$ cat src/rtl/counter_pkg.sv
// Shared constants and types for the up/down modulo counter family.
package counter_pkg;

  typedef logic [1:0] mode_t;

  localparam mode_t MODE_STOP   = 2'd0;
  localparam mode_t MODE_WRAP   = 2'd1;
  localparam mode_t MODE_RELOAD = 2'd2;

endpackage

$ cat src/rtl/updown_mod_counter.sv
// Parametrised up/down modulo counter with stop/wrap/reload terminal modes
// and a registered one-cycle terminal-count pulse; 1-cycle load/step latency.
module updown_mod_counter
  import counter_pkg::*;
#(
  parameter int              WIDTH       = 4,
  parameter logic [WIDTH-1:0] MAX_VALUE   = '1,
  parameter logic [WIDTH-1:0] RESET_VALUE = '0
) (
  input  logic             clock,
  input  logic             reset,
  input  logic             load,
  input  logic [WIDTH-1:0] load_value,
  input  logic             enable,
  input  logic             up,
  input  logic [1:0]       mode,
  output logic [WIDTH-1:0] counter,
  output logic             zero,
  output logic             at_max,
  output logic             tc
);

  localparam logic [WIDTH-1:0] ONE = WIDTH'(1);

  if (WIDTH < 1 || WIDTH > 32) begin : g_bad_width
    $error("updown_mod_counter: WIDTH must be 1..32");
  end
  if (MAX_VALUE == '0) begin : g_bad_max
    $error("updown_mod_counter: MAX_VALUE must be at least 1");
  end
  if (RESET_VALUE > MAX_VALUE) begin : g_bad_reset
    $error("updown_mod_counter: RESET_VALUE must not exceed MAX_VALUE");
  end

  mode_t            mode_s;
  logic [WIDTH-1:0] reload;
  logic [WIDTH-1:0] load_clamped;
  logic [WIDTH-1:0] term_value;
  logic [WIDTH-1:0] step_value;
  logic             at_term;
  logic [WIDTH-1:0] counter_nxt;
  logic [WIDTH-1:0] reload_nxt;
  logic             tc_nxt;

  assign mode_s       = mode;
  assign load_clamped = (load_value > MAX_VALUE) ? MAX_VALUE : load_value;
  assign term_value   = up ? MAX_VALUE : '0;
  assign at_term      = (counter == term_value);
  assign step_value   = up ? (counter + ONE) : (counter - ONE);

  // Only a plain +/-1 step landing on the terminal value raises tc.
  always_comb begin
    counter_nxt = counter;
    reload_nxt  = reload;
    tc_nxt      = 1'b0;
    if (load) begin
      counter_nxt = load_clamped;
      reload_nxt  = load_clamped;
    end else if (enable) begin
      if (!at_term) begin
        counter_nxt = step_value;
        tc_nxt      = (step_value == term_value);
      end else begin
        case (mode_s)
          MODE_WRAP:   counter_nxt = up ? '0 : MAX_VALUE;
          MODE_RELOAD: counter_nxt = reload;
          default:     counter_nxt = counter;
        endcase
      end
    end
  end

  always_ff @(posedge clock or posedge reset) begin
    if (reset) begin
      counter <= RESET_VALUE;
      reload  <= RESET_VALUE;
      tc      <= 1'b0;
    end else begin
      counter <= counter_nxt;
      reload  <= reload_nxt;
      tc      <= tc_nxt;
    end
  end

  assign zero   = (counter == '0);
  assign at_max = (counter == MAX_VALUE);

endmodule

$ cat config.mk
export PLATFORM = ihp-sg13g2
export DESIGN_NAME = updown_mod_counter
export DESIGN_NICKNAME = d
export VERILOG_FILES = /design/src/rtl/counter_pkg.sv /design/src/rtl/updown_mod_counter.sv
export SDC_FILE = /design/constraint.sdc
export NUM_CORES = 1
export LEC_CHECK = 0
export BUFFER_PORTS_ARGS = -buffer_cell sg13g2_buf_2
export CORE_UTILIZATION = 28
export CTS_CLUSTER_DIAMETER = 30
export CTS_CLUSTER_SIZE = 6
export DETAILED_ROUTE_END_ITERATION = 10
export GPL_TIMING_DRIVEN = 0
export PLACE_DENSITY = 0.48
export SETUP_SLACK_MARGIN = 0.2
export SYNTH_ARGS = -nofsm -noshare
export SYNTH_HDL_FRONTEND = slang
export SYNTH_SLANG_ARGS = --single-unit
$ cat constraint.sdc
create_clock -name clock -period 1.45 [get_ports clock]
set_clock_uncertainty 0.15 [all_clocks]
set_input_delay 0.145 -clock clock [delete_from_list [all_inputs] [get_ports clock]]
set_output_delay 0.145 -clock clock [all_outputs]
set_load 0.1 [all_outputs]
==> flow_summary_export.csv, run 1 <==
group,metric,value,unit
floorplanning,core_area,3920,um2
final_layout,seq_area,448,um2
synth,yosys_register_bits,9,
synth,synthCells,78,
setup_path,worst_path_max_delay_cell,"dfrbpq_2",
synth,syn_area,1190,um2
power_and_ir_drop,p_int,0.566,mW
synth,yosys.area.top_type,"dfrbpq_1",
power_and_ir_drop,combPwrFrac,40.9,%
setup_path,crit_path_start_kind,"flop",
cts,cts_sinks,9,
floorplanning,die_h,100,um
power_and_ir_drop,swShare,30.1,%
power_and_ir_drop,p_sw,0.244,mW
cts,cts_root_buffer,"buf_2",
route,via_per_inst,5.75,
synth,ys_types,31,
placement,place_hpwl,2010,um
route,wl_metal4,47,um
setup_path,regToRegStartpoint,"counter[1]$_DFFE_PP0P_",
global_route,grt_pass1_vias,686,
timing,drv_slew,0,
cts,htreeDepth,1,
power_and_ir_drop,clock_power_share,12.1,%
setup_path,slowest_delay,0.20,ns
route,drtIter0Drc,36,
global_route,antenna_found_initial,0,
setup_path,ff2ff_setup_slack,0.13,ns
power_and_ir_drop,p_total,0.810,mW
timing,min_period,1.32,ns
global_route,grt_usage,3.95,%
timing,slew_headroom,90.2,%
floorplanning,dieArea,10000,um2
route,wl_metal2,1400,um
synth,ys_seq_area_share,37.2,%
cts,ctsHoldBuffers,0,
route,firstDrtPassIters,4,
cts,clk_latency,0.16,ns
cts,cts_tree,"built",
worst_hold_path,worstHoldPathCells,3,
final_layout,fillerInstances,263,
setup_path,r2r_cells,8,
synth,ys_warn_count,1,
route,wl,2720,um
global_route,grt_overflow,0,
placement,io_buffers,16,
floorplanning,num_io_pins,18,
floorplanning,fp.dieW,100,um
worst_hold_path,min_from,"load_value[3]",
timing,tightest_slew,0.245,ns
setup_path,crit_type,"reg -> reg",
worst_hold_path,min_to,"reload[3]$_DFFE_PP0P_",
final_layout,finish.net_count,130,
final_layout,fin_util,42.1,%
placement,place_congestion,0.475,
final_layout,antenna_cells,0,
route,antenna_left,0,
timing,rsz0062_at_grt,"true",
synth,synth.avg_cell_area,15.2,um2
floorplanning,tap_cells,0,
cts,cts_max_path_buffers,2,
setup_path,cp_cell_sequence,"buf_8, buf_16, and4_2, a22oi_1, buf_1, mux2_1, o21ai_1, a21o_1",
route,drc,0,
synth,syn_nets,89,
route,wl_per_cell,23.0,um
final_layout,multi_input_area,610,um2
timing,fin_setup_tns,0,ns
power_and_ir_drop,p_leak,151,nW
timing,fanout_violations,0,
timing,setup_viol,0,
cts,cts_made_buffers,3,
final_layout,drive_gt1_share,31.4,%
timing,max_freq,756,MHz
setup_path,cp.arrival,1.21,ns
setup_path,crit_fanout,3,
power_and_ir_drop,powerDensity,491,nW/um2
timing,hold_viol_final,0,
floorplanning,initial_utilization,30.3,%
synth,synth_top_area_share,37.2,%
setup_path,crit_required,1.34,ns
power_and_ir_drop,pwr-share-seq,47.0,%
timing,hold_ws,0.00350,ns
global_route,grt_pass1_wl,4220,um
route,via_count,678,
floorplanning,row_count,16,
global_route,grt_max_degree,9,
setup_path,cp-end-kind,"flop",
run_status,status,"complete, no violations",
setup_path,r2r_end,"counter[1]$_DFFE_PP0P_",
synth,ys_top_cells_by_area,"dfrbpq_1 37%, o21ai_1 8.4%, nand2_1 4.3%",
worst_hold_path,hold_path.class,"in -> reg",
job,maxCapViolations,0,
power_and_ir_drop,peakVddDrop,4.14,mV
final_layout,area_growth_syn_to_layout,39.1,%
cts,clk_pin_slew_worst_paths,0.06,ns
timing,finalCritPeriodShare,91.2,%
route,metal3_wirelength,1270,um
synth_stat cells:
cell      number
nand2_1        7
nand3_1        2
buf_2          1
or3_1          1
or2_1          1
buf_1          1
a221oi_1       1
nor3_1         1
nand4_1        1
o21ai_1       11
a22oi_1        4
mux2_1         2
dfrbpq_1       9
nor3_2         1
xnor2_1        2
and4_2         1
nor2_1         2
or4_1          1
or3_2          1
and4_1         1
and3_1         2
inv_1          7
nand3b_1       1
buf_16         1
a21o_1         2
nand2b_1       2
a21oi_1        5
nor4_1         1
and2_1         2
nor2b_1        2
buf_8          2
layer usage:
| layer | GRT usage (%) | vias to the layer above | share of wire, % |
|---|---|---|---|
| Metal1 | - | 364 | - |
| Metal2 | 9.56 | 305 | 51 |
| Metal3 | 6.59 | 9 | 47 |
| Metal4 | 0 | 0 | 1.7 |
| Metal5 | 0 | - | 0 |
worst max-delay path by stage:
stage | from | endpoint | depth (start not counted)
floorplan | counter[2]$_DFFE_PP0P_ | zero | 2
global placement | counter[1]$_DFFE_PP0P_ | counter[2]$_DFFE_PP0P_ | 5
detailed placement | counter[1]$_DFFE_PP0P_ | counter[2]$_DFFE_PP0P_ | 6
CTS | counter[1]$_DFFE_PP0P_ | counter[2]$_DFFE_PP0P_ | 6
global route | counter[1]$_DFFE_PP0P_ | counter[1]$_DFFE_PP0P_ | 8
finish | counter[1]$_DFFE_PP0P_ | counter[1]$_DFFE_PP0P_ | 8
cell families after synthesis:
group	Yosys count	share of synthesized area, %
AND/OR/NAND/NOR	30	25.7
AO/OA/AOI/OAI	23	19.3
buffers and inverters	12	12.4
flip-flops	9	37.2
XOR/XNOR	2	2.45
multiplexers	2	3.06
through the flow:
step / cells / worst slack [ns] / cell area, um2
after floorplan: 78 / 0.0300 / 1210
after global placement: 94 / 0.123 / 1360
after detailed placement: 101 / -0.0534 / 1410
after CTS: 112 / 0.139 / 1580
after global routing: 118 / 0.0656 / 1650
final: 118 / 0.128 / 1650
flip-flops by register name, indices dropped and copies added, names as in the netlist:
name     count
reload       4
counter      4
tc           1
power groups by stage:
| stage | clock network (mW) | logic, mW | registers, mW |
|---|---|---|---|
| finish | 0.0979 | 0.332 | 0.380 |
| global route | 0.114 | 0.350 | 0.382 |
| CTS | 0.101 | 0.313 | 0.380 |
| detailed placement | 0 | 0.256 | 0.386 |
| global placement | 0 | 0.242 | 0.390 |
| floorplan | 0 | 0.134 | 0.449 |
final cells by class:
cell class,instances,area share [%]
buffer,5,6.92
clock buffer,3,1.65
clock inverter,1,0.330
inverter,7,2.31
multi-input combinational,57,36.9
sequential,9,27.1
timing repair buffer,36,24.7
layout by cell type (no fill, tap or decap), types with 3 or more instances in the layout:
| cell type | count |
|---|---|
| dfrbpq_1 | 5 |
| buf_8 | 4 |
| buf_1 | 15 |
| a21oi_1 | 5 |
| nand2_1 | 7 |
| dfrbpq_2 | 4 |
| a22oi_1 | 4 |
| inv_1 | 8 |
| o21ai_1 | 11 |
| buf_16 | 3 |
| buf_2 | 20 |
worst max-delay path: cells and delay by family (launching register included):
kind / cells / cell delay (ns)
AND/OR/NAND/NOR: 1 / 0.10
multiplexers: 1 / 0.16
flip-flops: 1 / 0.20
buffers and inverters: 3 / 0.27
AO/OA/AOI/OAI: 3 / 0.34
what timing repair did:
action,CTS,global route
pin swaps,3,4
endpoints found under the setup margin,6,6
setup buffers,7,6
hold endpoints to repair,0,0
gates resized for setup,12,3
(Power assumes the default switching activity.)
==> run 2: changes to the inputs <==
--- a/config.mk
+++ b/config.mk
@@ -6,12 +6,14 @@
 export NUM_CORES = 1
 export LEC_CHECK = 0
 export BUFFER_PORTS_ARGS = -buffer_cell sg13g2_buf_2
+export CORE_MARGIN = 20
 export CORE_UTILIZATION = 28
 export CTS_CLUSTER_DIAMETER = 30
 export CTS_CLUSTER_SIZE = 6
 export DETAILED_ROUTE_END_ITERATION = 10
 export GPL_TIMING_DRIVEN = 0
 export PLACE_DENSITY = 0.48
+export REMOVE_ABC_BUFFERS = 1
 export SETUP_SLACK_MARGIN = 0.2
 export SYNTH_ARGS = -nofsm -noshare
 export SYNTH_HDL_FRONTEND = slang
==> run 2 against run 1 <==
  * Global-route usage down 0.30 points
  * First-iteration DRC count up 25%
  * Critical path depth down 1
  * Maximum frequency up 6.4%
  * Utilization down 2.6 points
  * Critical endpoint unchanged
==> flow_summary_export.csv, run 2 (same netlist as run 1, synthesis figures left out) <==
group,metric,value,unit
run_status,status,"complete, no violations",
route,firstDrtPassIters,4,
setup_path,crit_type,"reg -> reg",
cts,cts_made_buffers,3,
cts,cts_root_buffer,"buf_2",
final_layout,antenna_cells,0,
global_route,grt_pass1_wl,4260,um
setup_path,crit_required,1.35,ns
final_layout,drive_gt1_share,30.3,%
setup_path,cp-end-kind,"flop",
cts,htreeDepth,1,
timing,hold_viol_final,0,
power_and_ir_drop,clock_power_share,13.4,%
placement,postPlaceCellArea,1300,um2
route,via_per_inst,5.82,
timing,hold_ws,0.0104,ns
power_and_ir_drop,pwr-share-seq,48.8,%
timing,finalCritPeriodShare,85.7,%
power_and_ir_drop,p_leak,154,nW
placement,place_congestion,0.514,
setup_path,ff2ff_setup_slack,0.21,ns
power_and_ir_drop,p_int,0.529,mW
timing,layout_setup_ws,0.207,ns
power_and_ir_drop,peakVddDrop,2.65,mV
cts,cts_sinks,9,
cts,clk_latency,0.16,ns
route,wl_per_cell,23.3,um
setup_path,crit_path_start_kind,"flop",
floorplanning,core_area,3920,um2
timing,drv_slew,0,
final_layout,area_growth_syn_to_layout,30.6,%
timing,fin_setup_tns,0,ns
floorplanning,dieArea,11000,um2
timing,min_period,1.24,ns
power_and_ir_drop,p_sw,0.247,mW
timing,slew_headroom,87.4,%
worst_hold_path,worstHoldPathCells,3,
cts,ctsHoldBuffers,0,
final_layout,layout_commonest_cell,"buf_2",
floorplanning,row_count,16,
setup_path,cp_cell_sequence,"buf_8, and4_2, a22oi_1, buf_4, mux2_1, o21ai_1, a21o_1",
global_route,grt_pass1_vias,673,
floorplanning,fp.dieW,105,um
route,wl,2780,um
setup_path,cp_top_family,"compound AO/OA/AOI/OAI gates",
setup_path,worst_path_max_delay_cell,"dfrbpq_2",
final_layout,largest_registers,"counter (4), reload (4), tc (1)",
final_layout,final_cell_mix,"21 x buf_2, 18 x buf_1, 11 x o21ai_1",
floorplanning,die_h,105,um
setup_path,crit_fanout,5,
cts,cts_tree,"built",
setup_path,cp.arrival,1.15,ns
global_route,grt_overflow,0,
power_and_ir_drop,swShare,31.8,%
route,drtIter0Drc,45,
timing,max_freq,805,MHz
setup_path,cp_num_buf_inv,2,
timing,setup_viol,0,
power_and_ir_drop,combPwrFrac,37.8,%
setup_path,r2r_cells,7,
power_and_ir_drop,p_total,0.777,mW
placement,io_buffers,17,
final_layout,fin_util,39.5,%
route,via_count,693,
placement,place_hpwl,2000,um
placement,place_ws,-0.0331,ns
worst_hold_path,hold_path.class,"in -> reg",
floorplanning,initial_utilization,30.3,%
placement,placedCellCount,100,
timing,tightest_slew,0.315,ns
cts,cts_max_path_buffers,2,
timing,fanout_violations,0,
setup_path,path_depth,7,
global_route,grt_usage,3.65,%
cts,clk_pin_slew_worst_paths,0.06,ns
floorplanning,num_io_pins,18,
global_route,grt_max_degree,9,
final_layout,instances_no_fill,119,
final_layout,fin_area,1550,um2
route,drc,0,
global_route,antenna_found_initial,0,
floorplanning,tap_cells,0,
job,maxCapViolations,0,
power_and_ir_drop,powerDensity,501,nW/um2
timing,rsz0062_at_grt,"true",
setup_path,slowest_delay,0.20,ns
final_layout,finish.net_count,131,
route,antenna_left,0,
-- run 2: cell types whose count changed in the layout (fill, tap and decap cells not counted), sizes merged --
cell / previous run / this run
buf: 44 / 45
-- run 2: area by class of cell --
type,count,area [um2]
Inverter,7,38.1
Timing Repair Buffer,42,417
Sequential cell,9,448
Clock buffer,3,27.2
Multi-Input combinational cell,57,613
Fill cell,268,2370
Clock inverter,1,5.44
-- run 2: routing by layer --
layer   wire [um]  global-route usage (%)
Metal3       1410                    6.71
Metal5          0                       0
Metal2       1360                    8.01
Metal4          3                       0
-- run 2: worst reg2reg max path: stages, from the launching register on --
cell and delay [ns]:
dfrbpq_2 0.20, buf_8 0.08, and4_2 0.10, a22oi_1 0.13, buf_4 0.15, mux2_1 0.16
o21ai_1 0.09, a21o_1 0.08
-- run 2: path summary, 6_finish.rpt --
kind                                              from                      to
worst max-delay path            counter[2]$_DFFE_PP0P_  counter[1]$_DFFE_PP0P_
worst min-delay path                     load_value[0]  counter[0]$_DFFE_PP0P_
worst max register to register  counter[2]$_DFFE_PP0P_  counter[1]$_DFFE_PP0P_
worst min register to register   reload[1]$_DFFE_PP0P_   reload[1]$_DFFE_PP0P_
max in group asynchronous                        reset  counter[1]$_DFFE_PP0P_
min in group asynchronous                        reset   reload[3]$_DFFE_PP0P_
-- run 2: what timing repair did --
item,in CTS,in global routing
setup endpoints to repair,5,5
gates resized for setup,12,8
pin swaps,4,9
setup buffers,7,8
hold endpoints to repair,0,0
-- run 2: power groups by stage --
stage	Clock, mW	Combinational (mW)	Sequential [mW]
2_1_floorplan	0	0.0888	0.454
3_3_place_gp	0	0.190	0.401
3_5_place_dp	0	0.230	0.379
4_1_cts	0.107	0.265	0.375
5_1_grt	0.116	0.313	0.380
6_report	0.104	0.294	0.379
